This design was run with a modified .lib file in place of the original IHP SG13G2 PDK's. Gate delays, capacitances and power were changed (see the excerpt below), so these are not the results of the original IHP SG13G2. The PDK's .lef, .gds and wire RC files are unchanged.

===== src/rtl/count_pkg.sv =====
// Shared constants for the count_nb up/down counter.
// Default width, prescale limits and direction encoding.
package count_pkg;

  localparam int DEF_WIDTH = 8;

  localparam int PRESCALE_MIN = 1;
  localparam int PRESCALE_MAX = 65535;

  localparam logic UP   = 1'b1;
  localparam logic DOWN = 1'b0;

  // Phase register width for a given prescale ratio.
  function automatic int phase_bits(input int p);
    return (p > 1) ? $clog2(p) : 1;
  endfunction

endpackage


===== src/rtl/count_tick_gen.sv =====
// Prescaler: emits one tick every PRESCALE enabled cycles.
// restart discards the partial phase.
module count_tick_gen
  import count_pkg::*;
#(
  parameter int PRESCALE = 1
) (
  input  logic clk,
  input  logic rst,
  input  logic en,
  input  logic restart,
  output logic tick
);

  localparam int PW = phase_bits(PRESCALE);
  localparam logic [PW-1:0] LAST = PW'(PRESCALE - 1);

  logic [PW-1:0] phase;

  assign tick = en && (phase == LAST);

  // Phase advances only on enabled cycles and wraps on a tick.
  always_ff @(posedge clk or posedge rst) begin
    if (rst) begin
      phase <= '0;
    end else if (restart) begin
      phase <= '0;
    end else if (en) begin
      phase <= tick ? '0 : phase + 1'b1;
    end
  end

endmodule


===== src/rtl/count_nb.sv =====
// Prescaled up/down counter with wrap and terminal-count pulse.
// Define COUNT_NB_SAT_EN to add the sat (saturate) input.
module count_nb
  import count_pkg::*;
#(
  parameter int              WIDTH    = DEF_WIDTH,
  parameter logic [WIDTH-1:0] MAX     = {WIDTH{1'b1}},
  parameter int              PRESCALE = 1
) (
  input  logic             clk,
  input  logic             rst,
  input  logic             en,
  input  logic             up,
  input  logic             clr,
  input  logic             load,
  input  logic [WIDTH-1:0] din,
`ifdef COUNT_NB_SAT_EN
  input  logic             sat,
`endif
  output logic [WIDTH-1:0] out,
  output logic             tc
);

  logic             tick;
  logic             restart;
  logic             sat_on;
  logic             at_end;
  logic [WIDTH-1:0] load_v;
  logic [WIDTH-1:0] step_v;

  assign restart = clr | load;

`ifdef COUNT_NB_SAT_EN
  assign sat_on = sat;
`else
  assign sat_on = 1'b0;
`endif

  count_tick_gen #(
    .PRESCALE(PRESCALE)
  ) u_tick (
    .clk    (clk),
    .rst    (rst),
    .en     (en),
    .restart(restart),
    .tick   (tick)
  );

  // Next value for a load (clamped) and for a tick (wrap or hold).
  always_comb begin
    load_v = (din > MAX) ? MAX : din;
    at_end = (up == UP) ? (out == MAX) : (out == '0);
    if (at_end) begin
      if (sat_on)
        step_v = out;
      else
        step_v = (up == UP) ? '0 : MAX;
    end else begin
      step_v = (up == UP) ? out + 1'b1 : out - 1'b1;
    end
  end

  // Value and tc registers; clr beats load beats step.
  always_ff @(posedge clk or posedge rst) begin
    if (rst) begin
      out <= '0;
      tc  <= 1'b0;
    end else begin
      tc <= 1'b0;
      if (clr) begin
        out <= '0;
      end else if (load) begin
        out <= load_v;
      end else if (tick) begin
        out <= step_v;
        tc  <= at_end;
      end
    end
  end

endmodule


===== config.mk =====
export PLATFORM = ihp-sg13g2
export DESIGN_NAME = count_nb
export DESIGN_NICKNAME = d
export VERILOG_FILES = /design/src/rtl/count_pkg.sv /design/src/rtl/count_tick_gen.sv /design/src/rtl/count_nb.sv
export SDC_FILE = /design/constraint.sdc
export NUM_CORES = 1
export LEC_CHECK = 0
export ABC_AREA = 1
export ABC_CLOCK_PERIOD_IN_PS = 800
export CELL_PAD_IN_SITES_DETAIL_PLACEMENT = 0
export CELL_PAD_IN_SITES_GLOBAL_PLACEMENT = 1
export CORE_AREA = 24 24 87 90
export DETAILED_ROUTE_END_ITERATION = 8
export DIE_AREA = 0 0 111 114
export DONT_BUFFER_PORTS = 1
export LIB_FILES = /design/modified/sg13g2_stdcell_typ_1p20V_25C.lib
export PLACE_DENSITY = 0.69
export SETUP_SLACK_MARGIN = 0.15
export SLEW_MARGIN = 10
export SYNTH_ARGS = -nofsm -noshare
export SYNTH_HDL_FRONTEND = slang
export SYNTH_SLANG_ARGS = --single-unit

===== constraint.sdc =====
create_clock -name clk -period 0.8 [get_ports clk]
set_input_delay 0.08 -clock clk [delete_from_list [all_inputs] [get_ports clk]]
set_output_delay 0.08 -clock clk [all_outputs]
set_load 0.02 [all_outputs]

===== ihp-sg13g2_excerpts/config.mk =====
# From ihp-sg13g2/config.mk (excerpt)
# The design's config.mk overrides what is set with ?=.
export DONT_USE_CELLS += \
sg13g2_lgcp_1 \
sg13g2_sighold \
sg13g2_slgcp_1 \
sg13g2_dfrbp_2
export IO_PLACER_V ?= Metal2
export IO_PLACER_H ?= Metal3
export CORE_MARGIN ?= 17.5
export PLACE_DENSITY ?= 0.65
export MIN_ROUTING_LAYER    ?= Metal2
export MAX_ROUTING_LAYER    ?= Metal5

===== ihp-sg13g2_excerpts/tech.lef =====
# From ihp-sg13g2/lef/sg13g2_tech.lef (excerpt)
LAYER Metal2
  TYPE ROUTING ;
  DIRECTION VERTICAL ;
  PITCH 0.48 ;
  WIDTH 0.20 ;
END Metal2
LAYER Metal3
  TYPE ROUTING ;
  DIRECTION HORIZONTAL ;
  PITCH 0.42 ;
  WIDTH 0.20 ;
END Metal3
LAYER Metal4
  TYPE ROUTING ;
  DIRECTION VERTICAL ;
  PITCH 0.48 ;
  WIDTH 0.20 ;
END Metal4
LAYER Metal5
  TYPE ROUTING ;
  DIRECTION HORIZONTAL ;
  PITCH 0.42 ;
  WIDTH 0.20 ;
END Metal5
# From ihp-sg13g2/lef/sg13g2_stdcell.lef (excerpt)
SITE CoreSite
  CLASS CORE ;
  SIZE 0.48 BY 3.78 ;
END CoreSite

===== ihp-sg13g2_excerpts/setRC.tcl =====
# From ihp-sg13g2/setRC.tcl (excerpt)
# Resistance in kohm and capacitance in pF, per um of wire. Final timing uses extracted values instead.
set_layer_rc -layer Metal2 -resistance 2.53519E-03 -capacitance 1.69121E-04
set_layer_rc -layer Metal3 -resistance 1.54329E-03 -capacitance 1.82832E-04
set_layer_rc -layer Metal4 -resistance 6.31424E-04 -capacitance 1.66454E-04
set_layer_rc -layer Metal5 -resistance 6.84051E-04 -capacitance 8.57431E-05
set_wire_rc -signal -resistance 2.07259E-03 -capacitance 1.73072E-04
set_wire_rc -clock -resistance 2.48603E-03 -capacitance 1.44812E-04

===== ihp-sg13g2_excerpts/modified/cells.lib =====
/* modified .lib: these are not the original PDK's values */
/* Excerpt of the modified library that the flow read. Cells: for some kinds of gate, the type with
   the most instances after synthesis of run 1. Some cells of the worst setup path after layout of
   run 1 are included. Delay tables are given for some arcs of that path, cut to the rows and
   columns near its slews and loads. Further tables are examples, with their first few index points
   only. Other cells, attributes and tables are omitted. */
/* /design/modified/sg13g2_stdcell_typ_1p20V_25C.lib (modified) */
library (sg13g2_stdcell_typ_1p20V_25C) {
  delay_model : table_lookup;
  capacitive_load_unit (1,pf);
  leakage_power_unit : "1pW";
  time_unit : "1ns";
  voltage_unit : "1V";
  nom_voltage : 1.2;
  power_lut_template (POWER_7x7ds1) {
    variable_1 : input_transition_time;
    variable_2 : total_output_net_capacitance;
  }
  lu_table_template (TIMING_DELAY_7x7ds1) {
    variable_1 : input_net_transition;
    variable_2 : total_output_net_capacitance;
  }
  power_lut_template (passive_POWER_7x1ds1) {
    variable_1 : input_transition_time;
  }
  cell (sg13g2_a21oi_1) {
    area : 9.072;
    cell_leakage_power : 251.849;
    pin (Y) {
      direction : "output";
      function : "!((A1*A2)+B1)";
      max_capacitance : 0.3;
      timing () {
        related_pin : "A1";
        timing_sense : negative_unate;
        timing_type : combinational;
        cell_rise (TIMING_DELAY_7x7ds1) {
          index_1 ("0.0186, 0.0966");
          index_2 ("0.001, 0.0234");
          values ( \
            "0.0440956, 0.167981", \
            "0.0682889, 0.198492" \
          );
        }
      }
    }
    pin (A1) {
      direction : "input";
      capacitance : 0.00367698;
    }
    pin (A2) {
      direction : "input";
      capacitance : 0.00372038;
    }
    pin (B1) {
      direction : "input";
      capacitance : 0.00351151;
    }
  }
  cell (sg13g2_and4_1) {
    area : 14.5152;
    cell_leakage_power : 180.772;
    pin (X) {
      direction : "output";
      function : "(A*B*C*D)";
      max_capacitance : 0.3;
      timing () {
        related_pin : "D";
        timing_sense : positive_unate;
        timing_type : combinational;
        cell_rise (TIMING_DELAY_7x7ds1) {
          index_1 ("0.0186, 0.0966, 0.174");
          index_2 ("0.001, 0.0234");
          values ( \
            "0.0712312, 0.113483", \
            "0.0854857, 0.127932", \
            "0.095955, 0.138935" \
          );
        }
      }
    }
    pin (A) {
      direction : "input";
      capacitance : 0.00286742;
    }
    pin (B) {
      direction : "input";
      capacitance : 0.00301991;
    }
    pin (C) {
      direction : "input";
      capacitance : 0.00301434;
    }
    pin (D) {
      direction : "input";
      capacitance : 0.00302397;
    }
  }
  cell (sg13g2_buf_8) {
    area : 23.5872;
    cell_leakage_power : 1420.01;
    pin (X) {
      direction : "output";
      function : "A";
      max_capacitance : 2.4;
      timing () {
        related_pin : "A";
        timing_sense : positive_unate;
        timing_type : combinational;
        cell_rise (TIMING_DELAY_7x7ds1) {
          index_1 ("0.0186, 0.0966, 0.174");
          index_2 ("0.001, 0.1872, 0.312");
          values ( \
            "0.0497247, 0.114553, 0.153594", \
            "0.0833739, 0.149249, 0.188158", \
            "0.105266, 0.172888, 0.211713" \
          );
        }
      }
    }
    pin (A) {
      direction : "input";
      capacitance : 0.0087371;
    }
  }
  cell (sg13g2_dfrbpq_1) {
    area : 48.9888;
    cell_leakage_power : 852.562;
    pin (Q) {
      direction : "output";
      function : "IQ";
      max_capacitance : 0.3;
    }
    pin (CLK) {
      direction : "input";
      capacitance : 0.00318513;
      internal_power () {
        rise_power (passive_POWER_7x1ds1) {
          index_1 ("0.0186, 0.0966");
          values ( \
            "0.00983165, 0.00948784" \
          );
        }
      }
    }
    pin (D) {
      direction : "input";
      capacitance : 0.00163256;
    }
    pin (RESET_B) {
      direction : "input";
      capacitance : 0.00584966;
    }
    ff (IQ,IQN) {
      clear : "RESET_B'";
      clocked_on : "CLK";
      next_state : "D";
    }
  }
  cell (sg13g2_dfrbpq_2) {
    area : 50.8032;
    pin (Q) {
      direction : "output";
      function : "IQ";
      max_capacitance : 0.6;
      timing () {
        related_pin : "CLK";
        timing_sense : non_unate;
        timing_type : rising_edge;
        cell_rise (TIMING_DELAY_7x7ds1) {
          index_1 ("0.0186, 0.0966, 0.174");
          index_2 ("0.001, 0.0468");
          values ( \
            "0.133983, 0.191396", \
            "0.164022, 0.221428", \
            "0.184572, 0.241965" \
          );
        }
      }
    }
    pin (CLK) {
      direction : "input";
      capacitance : 0.00319592;
    }
    pin (D) {
      direction : "input";
      capacitance : 0.00163677;
    }
    pin (RESET_B) {
      direction : "input";
      capacitance : 0.00590033;
    }
    ff (IQ,IQN) {
      clear : "RESET_B'";
      clocked_on : "CLK";
      next_state : "D";
    }
  }
  cell (sg13g2_inv_1) {
    area : 5.4432;
    cell_leakage_power : 118.446;
    pin (Y) {
      direction : "output";
      function : "!(A)";
      max_capacitance : 0.3;
      timing () {
        related_pin : "A";
        timing_sense : negative_unate;
        timing_type : combinational;
        cell_rise (TIMING_DELAY_7x7ds1) {
          index_1 ("0.0186, 0.0966");
          index_2 ("0.001, 0.0234");
          values ( \
            "0.0131614, 0.054334", \
            "0.0254934, 0.0815226" \
          );
        }
      }
    }
    pin (A) {
      direction : "input";
      capacitance : 0.00338359;
    }
  }
  cell (sg13g2_nand2_1) {
    area : 7.2576;
    cell_leakage_power : 191.74;
    pin (Y) {
      direction : "output";
      function : "!(A*B)";
      max_capacitance : 0.3;
      timing () {
        related_pin : "B";
        timing_sense : negative_unate;
        timing_type : combinational;
        cell_fall (TIMING_DELAY_7x7ds1) {
          index_1 ("0.0186, 0.0966");
          index_2 ("0.001, 0.0234");
          values ( \
            "0.022439, 0.082032", \
            "0.0382044, 0.105638" \
          );
        }
      }
      internal_power () {
        related_pin : "B";
        rise_power (POWER_7x7ds1) {
          index_1 ("0.0186, 0.0966, 0.174");
          index_2 ("0.001, 0.0234, 0.039");
          values ( \
            "0.0020716, 0.00222829, 0.00220208", \
            "0.00190959, 0.00208372, 0.00208924", \
            "0.00203314, 0.00201823, 0.00205764" \
          );
        }
      }
    }
    pin (A) {
      direction : "input";
      capacitance : 0.00369399;
    }
    pin (B) {
      direction : "input";
      capacitance : 0.00381199;
    }
  }
  cell (sg13g2_nand2_2) {
    area : 10.8864;
    pin (Y) {
      direction : "output";
      function : "!(A*B)";
      max_capacitance : 0.6;
      timing () {
        related_pin : "A";
        timing_sense : negative_unate;
        timing_type : combinational;
        cell_rise (TIMING_DELAY_7x7ds1) {
          index_1 ("0.0186, 0.0966, 0.174");
          index_2 ("0.001, 0.0468");
          values ( \
            "0.0130847, 0.0554836", \
            "0.024942, 0.0827853", \
            "0.0306712, 0.104296" \
          );
        }
      }
    }
    pin (A) {
      direction : "input";
      capacitance : 0.00715727;
    }
    pin (B) {
      direction : "input";
      capacitance : 0.00731281;
    }
  }
  cell (sg13g2_nand3_1) {
    area : 9.072;
    pin (Y) {
      direction : "output";
      function : "!(A*B*C)";
      max_capacitance : 0.3;
      timing () {
        related_pin : "A";
        timing_sense : negative_unate;
        timing_type : combinational;
        cell_fall (TIMING_DELAY_7x7ds1) {
          index_1 ("0.0186, 0.0966");
          index_2 ("0.001, 0.0234, 0.039");
          values ( \
            "0.0281149, 0.115356, 0.174916", \
            "0.0444292, 0.138932, 0.198831" \
          );
        }
      }
    }
    pin (A) {
      direction : "input";
      capacitance : 0.00368611;
    }
    pin (B) {
      direction : "input";
      capacitance : 0.00385215;
    }
    pin (C) {
      direction : "input";
      capacitance : 0.00381334;
    }
  }
  cell (sg13g2_nor2_1) {
    area : 7.2576;
    cell_leakage_power : 99.5082;
    pin (Y) {
      direction : "output";
      function : "!(A+B)";
      max_capacitance : 0.3;
      timing () {
        related_pin : "A";
        timing_sense : negative_unate;
        timing_type : combinational;
        cell_rise (TIMING_DELAY_7x7ds1) {
          index_1 ("0.0186, 0.0966, 0.174");
          index_2 ("0.001, 0.0234");
          values ( \
            "0.0419479, 0.172917", \
            "0.0656106, 0.20404", \
            "0.078468, 0.231196" \
          );
        }
      }
    }
    pin (A) {
      direction : "input";
      capacitance : 0.00285824;
    }
    pin (B) {
      direction : "input";
      capacitance : 0.00274392;
    }
  }
  cell (sg13g2_o21ai_1) {
    area : 9.072;
    cell_leakage_power : 244.415;
    pin (Y) {
      direction : "output";
      function : "!((A1+A2)*B1)";
      max_capacitance : 0.3;
      timing () {
        related_pin : "A1";
        timing_sense : negative_unate;
        timing_type : combinational;
        cell_rise (TIMING_DELAY_7x7ds1) {
          index_1 ("0.0186, 0.0966, 0.174");
          index_2 ("0.001, 0.0234");
          values ( \
            "0.0414417, 0.138649", \
            "0.0591159, 0.15874", \
            "0.0706081, 0.175934" \
          );
        }
      }
      internal_power () {
        related_pin : "B1";
        rise_power (POWER_7x7ds1) {
          index_1 ("0.0186, 0.0966, 0.174");
          index_2 ("0.001, 0.0234, 0.039");
          values ( \
            "0.00155353, 0.00202463, 0.00201764", \
            "0.00141284, 0.00180812, 0.00184387", \
            "0.00154886, 0.00167542, 0.0018005" \
          );
        }
      }
    }
    pin (A1) {
      direction : "input";
      capacitance : 0.00296696;
    }
    pin (A2) {
      direction : "input";
      capacitance : 0.00293973;
    }
    pin (B1) {
      direction : "input";
      capacitance : 0.00282447;
    }
  }
  cell (sg13g2_xnor2_1) {
    area : 14.5152;
    cell_leakage_power : 270.726;
    pin (Y) {
      direction : "output";
      function : "!(A^B)";
      max_capacitance : 0.3;
      timing () {
        related_pin : "B";
        timing_sense : non_unate;
        timing_type : combinational;
        cell_rise (TIMING_DELAY_7x7ds1) {
          index_1 ("0.0186, 0.0966");
          index_2 ("0.001, 0.0234, 0.039");
          values ( \
            "0.0273412, 0.104522, 0.156735", \
            "0.0437547, 0.125409, 0.177791" \
          );
        }
      }
    }
    pin (A) {
      direction : "input";
      capacitance : 0.00702724;
    }
    pin (B) {
      direction : "input";
      capacitance : 0.00636039;
    }
  }
}

The following results are with the modified .lib, not the original.
### Word-level counts from Yosys, hierarchy flattened

Cells that the tools add are included.

* reduce and logical (&&, ||, !) cells: 4
* bitwise gates (word level): 2
* equal/unequal tests: 1
* muxes and demuxes: 13
* add/sub/neg operators: 3

Operator list (number)
* 8-bit two-way mux: 6
* 8-bit by 1-bit adder with 8-bit output, second input constant: 1
* 8-bit == test, second input constant: 1
* 8-bit logical NOT: 1
* 8-bit by 1-bit subtractor with 8-bit output, second input constant: 1
* 1-bit two-way mux: 7
* 3-bit nonzero test: 1
* 2-bit nonzero test: 1
* 1-bit adder, second input constant: 1
* 1-bit logical AND: 1
* 1-bit inverter: 1
* 1-bit OR: 1

* register bits: 10
* logic and storage cells: 26
* bits of input ports: 14

### Depth between registers and ports, before layout

Gate-level depths: netlist of run 1.

* depth in word-level cells: 6
* mapped depth: 11
* mapped depth without buffers: 10

### Cells and area by module

Synthesis of run 1 repeated with hierarchy kept, for this count alone.

* cell total of the unflattened synthesis: 112
* area, all modules: 1451.4 µm²

By module, submodules not included
* count_nb: times used 1, area an instance 1358.9 µm², cells each 106
* count_tick_gen: times used 1, area an instance 92.5 µm², cells each 6

### Least setup slack after synthesis of run 1

OpenSTA, ideal clock, no wires.

* path type: flip-flop to flip-flop
* start point: register out[2]
* end point: register out[7]
* period minus slack after synthesis: 0.793 ns
* slack: 0.007 ns
* buffers on the path: 0
* library setup time: 0.093 ns
* stages on the path, launching flop included: 11
* arrival: 0.700 ns
* cell sequence: dfrbpq_1 xnor2_1 inv_1 o21ai_1 nand2_1 nand2_1 nand2_1 nand2_1 nand3_1 nand2_1 nand2_1

* cells in the longest elaborated chain, start to end: 6
* elaborated cells on any way between the ends: 10
* those cells by class: 2 x add/sub; 1 x eq/ne; 6 x mux; 1 x reduce/logical

Ends and longest elaborated chain
* start, declared: line count_nb.sv:20 `output logic [WIDTH-1:0] out,`
* start signal, assigned: line count_nb.sv:73 `out <= load_v;`
* start signal, assigned: line count_nb.sv:75 `out <= step_v;`
* 8-bit by 1-bit subtractor with 8-bit output (tied with other cells): line count_nb.sv:59 `step_v = (up == UP) ? out + 1'b1 : out - 1'b1;`
* 8-bit two-way mux / 1-bit two-way mux (equally long branches): line count_nb.sv:59, count_nb.sv:52
* 8-bit two-way mux (*): line count_nb.sv:53 `if (at_end) begin`
* 8-bit two-way mux (*): line count_nb.sv:74 `end else if (tick) begin`
* 8-bit two-way mux (*): line count_nb.sv:72 `end else if (load) begin`
* 8-bit two-way mux (*): line count_nb.sv:70 `if (clr) begin`

Every way passes the cells marked *; elsewhere a longest branch is shown, timed or not. The select of a mux whose other input is x is not followed.
A chain may end at the register's enable or synchronous reset.

### Worst setup path after layout of run 1

* start point: register out[4]
* end point: register out[7]

The elaborated chain is that of the path after synthesis.

### The excerpt's cells in the synthesized netlist of run 1

Instances and area
* o21ai_1: number 20, total area 181.4 µm²
* nand2_1: number 19, total area 137.9 µm²
* inv_1: number 17, total area 92.5 µm²
* nand3_1: number 11, total area 99.8 µm²
* dfrbpq_1: number 10, total area 489.9 µm²
* xnor2_1: number 8, total area 116.1 µm²
* a21oi_1: number 4, total area 36.3 µm²
* nor2_1: number 3, total area 21.8 µm²
* buf_8: number 2, total area 47.2 µm²
* and4_1: number 1, total area 14.5 µm²
* types not in the excerpt (8): number 18, total area 223.2 µm²
* all cells: number 113, total area 1460.6 µm²

### Slew, load and delay along the final worst setup path of run 1

Loads are pin plus wire capacitance. Wire resistance can move a delay away from a plain table lookup.

* path type: flip-flop to flip-flop
* launch clock arrival: 0.1532 ns

Arc by arc
* dfrbpq_2: arc CLK -> Q, transitions rise -> rise, input wire delay 0.0000 ns, slew at the input 0.0715 ns, load capacitance 0.0192 pF, arc delay 0.1770 ns
* buf_8: arc A -> X, transitions rise -> rise, input wire delay 0.0002 ns, slew at the input 0.0411 ns, load capacitance 0.0222 pF, arc delay 0.0668 ns
* xnor2_1: arc B -> Y, transitions rise -> rise, input wire delay 0.0002 ns, slew at the input 0.0223 ns, load capacitance 0.0168 pF, arc delay 0.0827 ns
* and4_1: arc D -> X, transitions rise -> rise, input wire delay 0.0000 ns, slew at the input 0.0941 ns, load capacitance 0.0105 pF, arc delay 0.1030 ns
* nand2_1: arc B -> Y, transitions rise -> fall, input wire delay 0.0001 ns, slew at the input 0.0338 ns, load capacitance 0.0077 pF, arc delay 0.0437 ns
* nand2_2: arc A -> Y, transitions fall -> rise, input wire delay 0.0001 ns, slew at the input 0.0449 ns, load capacitance 0.0089 pF, arc delay 0.0252 ns
* nand2_1: arc B -> Y, transitions rise -> fall, input wire delay 0.0001 ns, slew at the input 0.0211 ns, load capacitance 0.0046 pF, arc delay 0.0326 ns
* nand2_1: arc A -> Y, transitions fall -> rise, input wire delay 0.0000 ns, slew at the input 0.0262 ns, load capacitance 0.0043 pF, arc delay 0.0221 ns
* nand3_1: arc A -> Y, transitions rise -> fall, input wire delay 0.0000 ns, slew at the input 0.0244 ns, load capacitance 0.0040 pF, arc delay 0.0413 ns
* nand2_1: arc A -> Y, transitions fall -> rise, input wire delay 0.0000 ns, slew at the input 0.0431 ns, load capacitance 0.0049 pF, arc delay 0.0266 ns
* nand2_1: arc A -> Y, transitions rise -> fall, input wire delay 0.0000 ns, slew at the input 0.0250 ns, load capacitance 0.0022 pF, arc delay 0.0237 ns

* arrival: 0.7989 ns
* required time: 0.8647 ns
* slack: 0.0658 ns

The following results are with the modified .lib, not the original.
==> qor_table.md, run 1 <==
| Item | This run | Unit |
| --- | --- | --- |
| Length of the first detailed-routing pass in iterations | 4 | - |
| Setup repair after global routing missed its margin | yes | - |
| Average wire per cell in the routed design | 23.67 | um |
| Number of cell instances on the worst register-to-register path | 10 | - |
| Hold Vio Cnt, Final | 0 | - |
| Width of the die | 111 | um |
| Worst setup EP type | flop | - |
| Largest net degree at the start of global routing | 11 | - |
| Type of origin of the critical path | flop | - |
| Hold Path Depth | 3 | - |
| Number of nets in the synthesized netlist | 127 | - |
| Number of standard cells after synthesis | 113 | - |
| Clock Skew | 8.015 | ps |
| Tap cell instance count | 0 | - |
| Total grt overflow | 0 | - |
| Synth-to-Final Area Change | 20.37 | % |
| Critical path arrival | 800 | ps |
| Number of register bits inferred by synthesis | 10 | - |
| Peak clock frequency supported by timing | 1.362 | GHz |
| Synthesis warning total | 1 | - |
| Detailed-placement wirelength estimate | 2754 | um |
| Leakage component of the power | 286.5 | nW |
| Final routed DRC violation total | 0 | - |
| Average cell area after synthesis | 12.93 | um2 |
| Layout Nets | 165 | - |
| GR Util All Layers | 0.03952 | - |
| Crit Path Category | reg -> reg | - |
| Number of diodes | 0 | - |
| Initial core utilization | 0.3841 | - |
| Max rail drop VDD | 6.702 | mV |
| Sequential share of the synthesized area | 0.3354 | - |
| Die boundary height | 114 | um |
| Classification of the worst-slack hold path | in -> reg | - |
| Clock input transition at the sequential cells of the worst setup and hold paths | 70 | ps |
| Sinks on the clock net | 10 | - |
| Power dissipated by switching net loads | 0.0004201 | W |
| Worst path setup slack after routing | 65.78 | ps |
| Iteration-0 DRC count of the detailed router | 116 | - |
| Pins over their fanout limit | 0 | - |
| Actual slew at the worst max-slew pin | 162.0 | ps |
| Max-capacitance violation count | 0 | - |
| Power density normalized to cell area | 785.4 | nW/um2 |
| Clock tree from TritonCTS | built | - |
| Share of the cycle needed by the critical path after routing | 0.9178 | - |
| Final Slew Violations | 0 | - |
| Synth Cell Area | 1461 | um2 |
| Vias in the first global route | 833 | - |
| Final critical path time including I/O delays and setup | 734.2 | ps |
| Number of distinct standard cells referenced by the synthesized netlist | 18 | - |
| Total negative setup slack | 0 | ps |
| Combinational cell fraction of total power | 0.327 | - |
| DR vias | 894 | - |
| Number of buffers inserted during clock tree synthesis | 3 | - |
| Relative slew slack | 0.9354 | - |
| Total Wirelength | 3550 | um |
| Final RePlAce weighted congestion | 0.4972 | - |
| Area of the placeable core | 3803 | um2 |
| Routed Antenna Nets | 0 | - |
| Worst-Skew Late Latency | 150 | ps |
| Wire length of the first global-routing pass | 5508 | um |
| # H-tree levels | 1 | - |
| Die area | 12,650 | um2 |
| Rows | 16 | - |
| Clock share of power | 0.174 | - |
| Fraction of power consumed by sequential logic | 0.499 | - |
| Number of primary I/O pins | 23 | - |
| Pint | 0.0009604 | W |
| Fraction of layout instances using a drive strength above 1 | 0.1333 | - |
| Final number of setup-violating endpoints | 0 | - |
| Setup slack after placement | 60.74 | ps |
| Worst-path fanout max | 4 | - |
| Quantity of I/O buffers inserted on ports | 0 | - |
| Number of antenna violations at the first check in global routing | 0 | - |
| Required time of the critical path | 860 | ps |
| Vias/cell | 5.960 | - |
| Switching Fraction | 0.3042 | - |
| Clock root buffer master | buf_2 | - |
| Maximum number of buffers from clock root to sink | 2 | - |
| Result of the run | completed | - |
power by group through the flow:
stage	sequential [W]	clock, W	combinational (W)
3_5_place_dp	0.000704	0	0.000336
2_1_floorplan	0.000731	0	0.000244
6_report	0.000689	0.000240	0.000452
4_1_cts	0.000690	0.000248	0.000393
3_3_place_gp	0.000702	0	0.000337
5_1_grt	0.000693	0.000265	0.000500
cell usage after synthesis:
master	number	area, um2
o21ai_1	20	181.4
nand2_1	19	137.9
inv_1	17	92.53
nand3_1	11	99.79
dfrbpq_1	10	489.9
xnor2_1	8	116.1
nand2b_1	6	54.43
nand4_1	5	54.43
a21oi_1	4	36.29
nor2_1	3	21.77
buf_8	2	47.17
nand3b_1	2	25.40
and3_1	1	12.70
and4_1	1	14.52
buf_16	1	45.36
nor2_2	1	10.89
nor3_1	1	9.072
nor4_1	1	10.89
placed cells by master (no fill, tap or decap):
| cell type | n |
|---|---|
| dlygate4sd3_1 | 4 |
| nand3b_1 | 2 |
| nor2_1 | 3 |
| and3_1 | 1 |
| dfrbpq_1 | 5 |
| xnor2_1 | 8 |
| nand2b_1 | 6 |
| nand2_2 | 2 |
| inv_2 | 2 |
| and4_1 | 1 |
| nor4_1 | 1 |
| a21oi_1 | 4 |
| nand3_1 | 11 |
| nor2_2 | 1 |
| buf_8 | 1 |
| buf_2 | 7 |
| inv_1 | 15 |
| dfrbpq_2 | 5 |
| nor3_2 | 1 |
| buf_1 | 27 |
| nand4_1 | 5 |
| o21ai_1 | 20 |
| buf_4 | 1 |
| nand2_1 | 17 |
stage by stage:
stage / power (W) / hold WS [ps] / util / instances / cell area (um2)
2_1_floorplan: 0.0009743 / 129.7 / - / 113 / 1470
3_3_place_gp: 0.001040 / 133.8 / 0.3869 / 123 / 1471
3_5_place_dp: 0.001040 / 135.7 / 0.3869 / 123 / 1471
4_1_cts: 0.001332 / 1.476 / 0.4327 / 140 / 1646
5_1_grt: 0.001458 / 20.81 / 0.4623 / 150 / 1758
6_report: 0.001381 / 27.76 / 0.4623 / 150 / 1758
path summary, 6_finish.rpt:
| kind | startpoint | endpoint | slack [ps] |
|---|---|---|---|
| max | out[4] | out[7] | 70 |
| min | load | out[3] | 30 |
| max reg2reg | out[4] | out[7] | 70 |
| min reg2reg | u_tick.phase | u_tick.phase | 250 |
| max in group asynchronous | rst | out[0] | 480 |
| min in group asynchronous | rst | out[5] | 130 |
final cells by class:
class                   count  area, um2
fillers                   241       2045
clock buffers               4      34.47
flip-flops and latches     10      499.0
inverters                  17      96.16
repair buffers             36      328.4
multi-input cells          83      800.2
sequential cells by signal, indices dropped and copies added (netlist names):
signal / cells
tc: 1
u_tick.phase: 1
out: 8
metal layers:
metal | part of all wire | vias up | wire length, um | global-route usage
Metal2 | 0.51 | 419 | 1826 | 0.1018
Metal3 | 0.46 | 18 | 1645 | 0.06167
Metal1 | - | 457 | - | -
Metal4 | 0.022 | 0 | 79 | 0
Metal5 | 0 | - | 0 | 0
timing repair:
| action | CTS | global route |
|---|---|---|
| pin swaps | 7 | 13 |
| setup buffers | 10 | 9 |
| resized for setup | 5 | 5 |
| endpoints found under the hold margin | 1 | 1 |
| setup endpoints to repair | 8 | 8 |
| hold buffers | 3 | 1 |
critical path, cell delays in order (launching register included):
cell and delay, ps:
dfrbpq_2 180, buf_8 70, xnor2_1 80, and4_1 100, nand2_1 40, nand2_2 30, nand2_1 30, nand2_1 20
nand3_1 40, nand2_1 30, nand2_1 20
logic make-up after synthesis:
family	Yosys count	synth area share
simple gates	51	0.3093
compound gates	24	0.1491
buf+inv	20	0.1267
flops	10	0.3354
xor+xnor	8	0.07950
No activity file was read; power rests on OpenSTA's default activity.
==> inputs of run 2 (changes only) <==
--- a/config.mk
+++ b/config.mk
@@ -14,7 +14,7 @@
 export DIE_AREA = 0 0 111 114
 export DONT_BUFFER_PORTS = 1
 export LIB_FILES = /design/modified/sg13g2_stdcell_typ_1p20V_25C.lib
-export PLACE_DENSITY = 0.69
+export PLACE_DENSITY_LB_ADDON = 0.1
 export SETUP_SLACK_MARGIN = 0.15
 export SLEW_MARGIN = 10
 export SYNTH_ARGS = -nofsm -noshare
The following results are with the modified .lib, not the original.
==> qor_table.md, run 2 (synthesis results as in run 1) <==
| Item | This run | Unit | vs previous |
| --- | --- | --- | --- |
| Share of the cycle needed by the critical path after routing | 0.9302 | - | was 0.9178 |
| Actual slew at the worst max-slew pin | 170.0 | ps | was 162.0 ps |
| Total Wirelength | 3716 | um | was 3550 um |
| Layout Nets | 159 | - | was 165 |
| Number of primary I/O pins | 23 | - | unchanged |
| Width of the die | 111 | um | unchanged |
| Fraction of power consumed by sequential logic | 0.523 | - | was 0.499 |
| Relative slew slack | 0.9322 | - | was 0.9354 |
| Critical path arrival | 800 | ps | about the same |
| Critical path launch point | out[1] | - | was out[4] |
| Average wire per cell in the routed design | 25.81 | um | was 23.67 um |
| Worst setup EP type | flop | - | unchanged |
| Setup slack after placement | 52.57 | ps | was 60.74 ps |
| Total power draw | 0.001331 | W | was 0.001381 W |
| Initial core utilization | 0.3841 | - | unchanged |
| Number of buffers inserted during clock tree synthesis | 3 | - | unchanged |
| Required time of the critical path | 860 | ps | about the same |
| Metal3 routed WL | 1596 | um | was 1645 um |
| Final core utilization | 0.4480 | - | was 0.4623 |
| Worst-path fanout max | 4 | - | unchanged |
| Clock share of power | 0.169 | - | was 0.174 |
| Vias/cell | 5.965 | - | was 5.960 |
| Rows | 16 | - | unchanged |
| DR vias | 859 | - | was 894 |
| Layout Cells excl Fill | 144 | - | was 150 |
| Crit Path Category | reg -> reg | - | unchanged |
| Final critical path time including I/O delays and setup | 744.1 | ps | was 734.2 ps |
| Power density normalized to cell area | 781.5 | nW/um2 | was 785.4 nW/um2 |
| Max rail drop VDD | 5.945 | mV | was 6.702 mV |
| Area of the placeable core | 3803 | um2 | unchanged |
| Flip-flop count of the largest register after layout | 8 | - | unchanged |
| Worst reg2reg setup slack | 60 | ps | was 70 ps |
| # H-tree levels | 1 | - | unchanged |
| Largest net degree at the start of global routing | 11 | - | unchanged |
| Final Slew Violations | 0 | - | unchanged |
| Iteration-0 DRC count of the detailed router | 35 | - | was 116 |
| Classification of the worst-slack hold path | in -> reg | - | unchanged |
| Quantity of I/O buffers inserted on ports | 0 | - | unchanged |
| Type of origin of the critical path | flop | - | unchanged |
| Clock input transition at the sequential cells of the worst setup and hold paths | 60 | ps | was 70 ps |
| Length of the first detailed-routing pass in iterations | 4 | - | unchanged |
| Number of filler cells placed in the layout | 253 | - | was 241 |
| Most common cell after layout, fill and taps aside | buf_1 | - | unchanged |
| GR Util All Layers | 0.04191 | - | was 0.03952 |
| Largest registers | out: 8 flops, tc: 1 flops, u_tick.phase: 1 flops | - | unchanged |
| Hold Vio Cnt, Final | 0 | - | unchanged |
| Die area | 12,650 | um2 | unchanged |
| Pins over their fanout limit | 0 | - | unchanged |
| Vias in the first global route | 909 | - | was 833 |
| Final routed DRC violation total | 0 | - | unchanged |
| Die boundary height | 114 | um | unchanged |
| Leakage component of the power | 284.9 | nW | was 286.5 nW |
| Final number of setup-violating endpoints | 0 | - | unchanged |
| Sinks on the clock net | 10 | - | unchanged |
| Max-capacitance violation count | 0 | - | unchanged |
| Result of the run | completed | - | unchanged |
| Tap cell instance count | 0 | - | unchanged |
| Number of antenna violations at the first check in global routing | 0 | - | unchanged |
| Number of diodes | 0 | - | unchanged |
| Combinational cell fraction of total power | 0.308 | - | was 0.327 |
| Maximum number of buffers from clock root to sink | 2 | - | unchanged |
| Total grt overflow | 0 | - | unchanged |
| Routed Antenna Nets | 0 | - | unchanged |
| Leading cell types in the layout, fill and taps excluded | 22 x buf_1, 20 x o21ai_1, 16 x nand2_1 | - | was 27 x buf_1, 20 x o21ai_1, 17 x nand2_1 |
| Switching Fraction | 0.3000 | - | was 0.3042 |
| Wire length of the first global-routing pass | 5853 | um | was 5508 um |
| Clock tree from TritonCTS | built | - | unchanged |
| Peak clock frequency supported by timing | 1.344 | GHz | was 1.362 GHz |
| Clock root buffer master | buf_2 | - | unchanged |
| Synth-to-Final Area Change | 16.65 | % | was 20.37% |
| Hold Path Origin | din[5] | - | was load |
| Setup repair after global routing missed its margin | yes | - | unchanged |
| Worst-Skew Late Latency | 140 | ps | was 150 ps |
| Worst path setup slack after routing | 55.87 | ps | was 65.78 ps |
| Top register by number of flip-flops | out | - | unchanged |
| Power dissipated by switching net loads | 0.0003995 | W | was 0.0004201 W |
| Final RePlAce weighted congestion | 0.5076 | - | was 0.4972 |
| Fraction of layout instances using a drive strength above 1 | 0.1528 | - | was 0.1333 |
| Detailed-placement wirelength estimate | 2975 | um | was 2754 um |
| Cell Count Post-Placement | 125 | - | was 123 |
| Metal4 Wirelength | 70 | um | was 79 um |
| Clock Skew | 1.218 | ps | was 8.015 ps |
| Reg-to-reg critical path startpoint | out[1] | - | was out[4] |
| Total negative setup slack | 0 | ps | unchanged |
| Pint | 0.0009317 | W | was 0.0009604 W |
| Post-route Metal2 wirelength | 2048 | um | was 1826 um |
==> run 2: area by class of cell <==
class | instances | area [um2] | area share
multi-input cells | 83 | 809.2 | 0.4750
clock buffers | 4 | 34.47 | 0.02023
flip-flops and latches | 10 | 499.0 | 0.2929
inverters | 17 | 97.98 | 0.05751
repair buffers | 30 | 263.1 | 0.1544
==> run 2: path summary, 6_finish.rpt <==
path,end,cells past startpoint
setup / recovery,out[4],9
hold / removal,out[5],2
setup reg to reg,out[4],9
hold reg to reg,u_tick.phase,2
max in group asynchronous,out[3],2
min in group asynchronous,out[2],1
==> run 2: stage by stage <==
step / area, um2 / hold WS [ps]
finish: 1704 / 30.80
detailed placement: 1486 / 132.0
global route: 1704 / 32.83
global placement: 1486 / 133.9
floorplan: 1470 / 129.7
CTS: 1642 / 6.782
==> run 2: worst max-delay path, cell delays in order (launching register included) <==
cell,delay [ps]
dfrbpq_2,170
xnor2_1,70
nand2_2,50
o21ai_1,50
buf_1,90
nand3_1,70
nand3_1,30
nand2_1,30
o21ai_1,60
o21ai_1,30
==> run 2: power by group through the flow <==
| stage | Clock [W] | Sequential (W) | Combinational [W] |
|---|---|---|---|
| floorplan | 0 | 0.000731 | 0.000244 |
| global placement | 0 | 0.000707 | 0.000341 |
| detailed placement | 0 | 0.000708 | 0.000340 |
| CTS | 0.000224 | 0.000698 | 0.000384 |
| global route | 0.000243 | 0.000703 | 0.000460 |
| finish | 0.000225 | 0.000696 | 0.000411 |
==> run 2: routing by layer <==
layer	vias up	track usage	share of wire
Metal1	448	-	-
Metal3	23	0.06820	0.43
Metal2	388	0.1041	0.55
Metal4	0	0	0.019
Metal5	-	0	0
==> run 2: what timing repair did <==
action | CTS | global route
setup buffers | 7 | 4
hold buffers | 3 | 1
setup endpoints to repair | 8 | 9
pin swaps | 9 | 9
cloned | 0 | 0
gates resized for setup | 5 | 7
endpoints found under the hold margin | 1 | 1
==> inputs of run 3 (changes only) <==
--- a/config.mk
+++ b/config.mk
@@ -15,6 +15,7 @@
 export DONT_BUFFER_PORTS = 1
 export LIB_FILES = /design/modified/sg13g2_stdcell_typ_1p20V_25C.lib
 export PLACE_DENSITY_LB_ADDON = 0.1
+export RECOVER_POWER = 100
 export SETUP_SLACK_MARGIN = 0.15
 export SLEW_MARGIN = 10
 export SYNTH_ARGS = -nofsm -noshare
The following results are with the modified .lib, not the original.
==> qor_table.md, run 3 (synthesis results as in run 1) <==
| Item | This run | Unit | vs previous |
| --- | --- | --- | --- |
| Worst path setup slack after routing | 57.94 | ps | was 55.87 ps |
| Final RePlAce weighted congestion | 0.5076 | - | unchanged |
| Maximum number of buffers from clock root to sink | 2 | - | unchanged |
| Total power draw | 0.001324 | W | was 0.001331 W |
| Number of antenna violations at the first check in global routing | 0 | - | unchanged |
| Vias/cell | 5.896 | - | was 5.965 |
| Number of primary I/O pins | 23 | - | unchanged |
| Leading cell types in the layout, fill and taps excluded | 26 x buf_1, 20 x o21ai_1, 16 x nand2_1 | - | was 22 x buf_1, 20 x o21ai_1, 16 x nand2_1 |
| Routed Antenna Nets | 0 | - | unchanged |
| Worst-Skew Late Latency | 140 | ps | about the same |
| Top register by number of flip-flops | out | - | unchanged |
| Result of the run | completed | - | unchanged |
| Die boundary height | 114 | um | unchanged |
| Relative slew slack | 0.9288 | - | was 0.9322 |
| Tightest hold margin | 29.18 | ps | was 30.80 ps |
| Synth-to-Final Area Change | 16.15 | % | was 16.65% |
| Most common cell after layout, fill and taps aside | buf_1 | - | unchanged |
| Rows | 16 | - | unchanged |
| Clock input transition at the sequential cells of the worst setup and hold paths | 60 | ps | about the same |
| Max rail drop VDD | 5.955 | mV | was 5.945 mV |
| Actual slew at the worst max-slew pin | 178.6 | ps | was 170.0 ps |
| DR vias | 849 | - | was 859 |
| Area of the placeable core | 3803 | um2 | unchanged |
| Length of the first detailed-routing pass in iterations | 4 | - | unchanged |
| Total grt overflow | 0 | - | unchanged |
| Worst-path fanout max | 4 | - | unchanged |
| Flip-flop count of the largest register after layout | 8 | - | unchanged |
| Quantity of I/O buffers inserted on ports | 0 | - | unchanged |
| Pins over their fanout limit | 0 | - | unchanged |
| Share of the cycle needed by the critical path after routing | 0.9276 | - | was 0.9302 |
| Worst reg2reg setup slack | 60 | ps | about the same |
| Total negative setup slack | 0 | ps | unchanged |
| Number of buffers inserted during clock tree synthesis | 3 | - | unchanged |
| Type of origin of the critical path | flop | - | unchanged |
| Final critical path time including I/O delays and setup | 742.1 | ps | was 744.1 ps |
| Final Slew Violations | 0 | - | unchanged |
| Max-capacitance violation count | 0 | - | unchanged |
| Detailed-placement wirelength estimate | 2975 | um | unchanged |
| Classification of the worst-slack hold path | in -> reg | - | unchanged |
| Fraction of layout instances using a drive strength above 1 | 0.1250 | - | was 0.1528 |
| Critical path launch point | out[1] | - | unchanged |
| Total Wirelength | 3686 | um | was 3716 um |
| Final routed DRC violation total | 0 | - | unchanged |
| Crit Path Category | reg -> reg | - | unchanged |
| Peak clock frequency supported by timing | 1.348 | GHz | was 1.344 GHz |
| Clock tree from TritonCTS | built | - | unchanged |
| Layout Nets | 159 | - | unchanged |
| Worst setup EP type | flop | - | unchanged |
| Leakage component of the power | 284.3 | nW | was 284.9 nW |
| Required time of the critical path | 860 | ps | about the same |
| Width of the die | 111 | um | unchanged |
| Tap cell instance count | 0 | - | unchanged |
| Setup repair after global routing missed its margin | yes | - | unchanged |
| Iteration-0 DRC count of the detailed router | 47 | - | was 35 |
| Hold Vio Cnt, Final | 0 | - | unchanged |
| Wire length of the first global-routing pass | 5853 | um | unchanged |
| Clock root buffer master | buf_2 | - | unchanged |
| Average wire per cell in the routed design | 25.60 | um | was 25.81 um |
| Reg-to-reg critical path startpoint | out[1] | - | unchanged |
| Largest net degree at the start of global routing | 11 | - | unchanged |
| Setup slack after placement | 52.57 | ps | unchanged |
| Final number of setup-violating endpoints | 0 | - | unchanged |
| Power density normalized to cell area | 780.4 | nW/um2 | was 781.5 nW/um2 |
| Vias in the first global route | 909 | - | unchanged |
| Largest registers | out: 8 flops, tc: 1 flops, u_tick.phase: 1 flops | - | unchanged |
| Number of filler cells placed in the layout | 255 | - | was 253 |
| # H-tree levels | 1 | - | unchanged |
| GR Util All Layers | 0.04191 | - | unchanged |
| Sinks on the clock net | 10 | - | unchanged |
| Worst reg2reg endpoint | out[4] | - | unchanged |
| Clock Skew | 0.4465 | ps | was 1.218 ps |
| Critical path arrival | 800 | ps | about the same |
| Number of diodes | 0 | - | unchanged |
| Initial core utilization | 0.3841 | - | unchanged |
| Number of cell instances on the worst register-to-register path | 9 | - | unchanged |
| Die area | 12,650 | um2 | unchanged |
| Endpoint of the most critical setup path | out[4] | - | unchanged |
run 3: worst min path at each step:
stage / cells after the start / start / to
after floorplan: 1 / en / u_tick.phase
after global placement: 1 / en / u_tick.phase
after detailed placement: 1 / en / u_tick.phase
after CTS: 2 / en / tc
after global routing: 2 / din[5] / out[5]
final: 2 / din[5] / out[5]
run 3: per-layer routing:
layer	track usage	wire, um	vias to the layer above
Metal1	-	-	447
Metal3	0.06820	1567	17
Metal4	0	102	0
Metal2	0.1041	2015	385
Metal5	0	0	-
run 3: power by group:
| group | switching [W] | internal [W] |
|---|---|---|
| sequential | 0.0000407 | 0.000655 |
| clock | 0.000119 | 0.000107 |
| combinational | 0.000239 | 0.000163 |
| total | 0.000399 | 0.000925 |
run 3: critical path, stage by stage, from the launching register on:
cell	delay, ps
dfrbpq_2	170
xnor2_1	70
nand2_2	50
o21ai_1	50
buf_1	90
nand3_1	70
nand3_1	30
nand2_1	30
o21ai_1	60
o21ai_1	30
run 3: stage by stage:
| stage | cells | cell area, um2 | utilization |
|---|---|---|---|
| final | 144 | 1696 | 0.4461 |
| after global routing | 144 | 1696 | 0.4461 |
| after CTS | 139 | 1642 | 0.4318 |
| after detailed placement | 125 | 1486 | 0.3907 |
| after global placement | 125 | 1486 | 0.3907 |
| after floorplan | 113 | 1470 | - |
run 3: area by class of cell:
type                    count  area [um2]  area share
clock buffers               4       34.47     0.02032
inverters                  17       97.98     0.05775
multi-input cells          83       809.2      0.4770
flip-flops and latches     10       499.0      0.2941
repair buffers             30       255.8      0.1508
run 3: what timing repair did:
action                                 CTS  global route
setup buffers                            7             4
pin swaps                                9             9
hold buffers                             3             1
resized for setup                        5             7
setup endpoints to repair                8             9
endpoints found under the hold margin    1             1
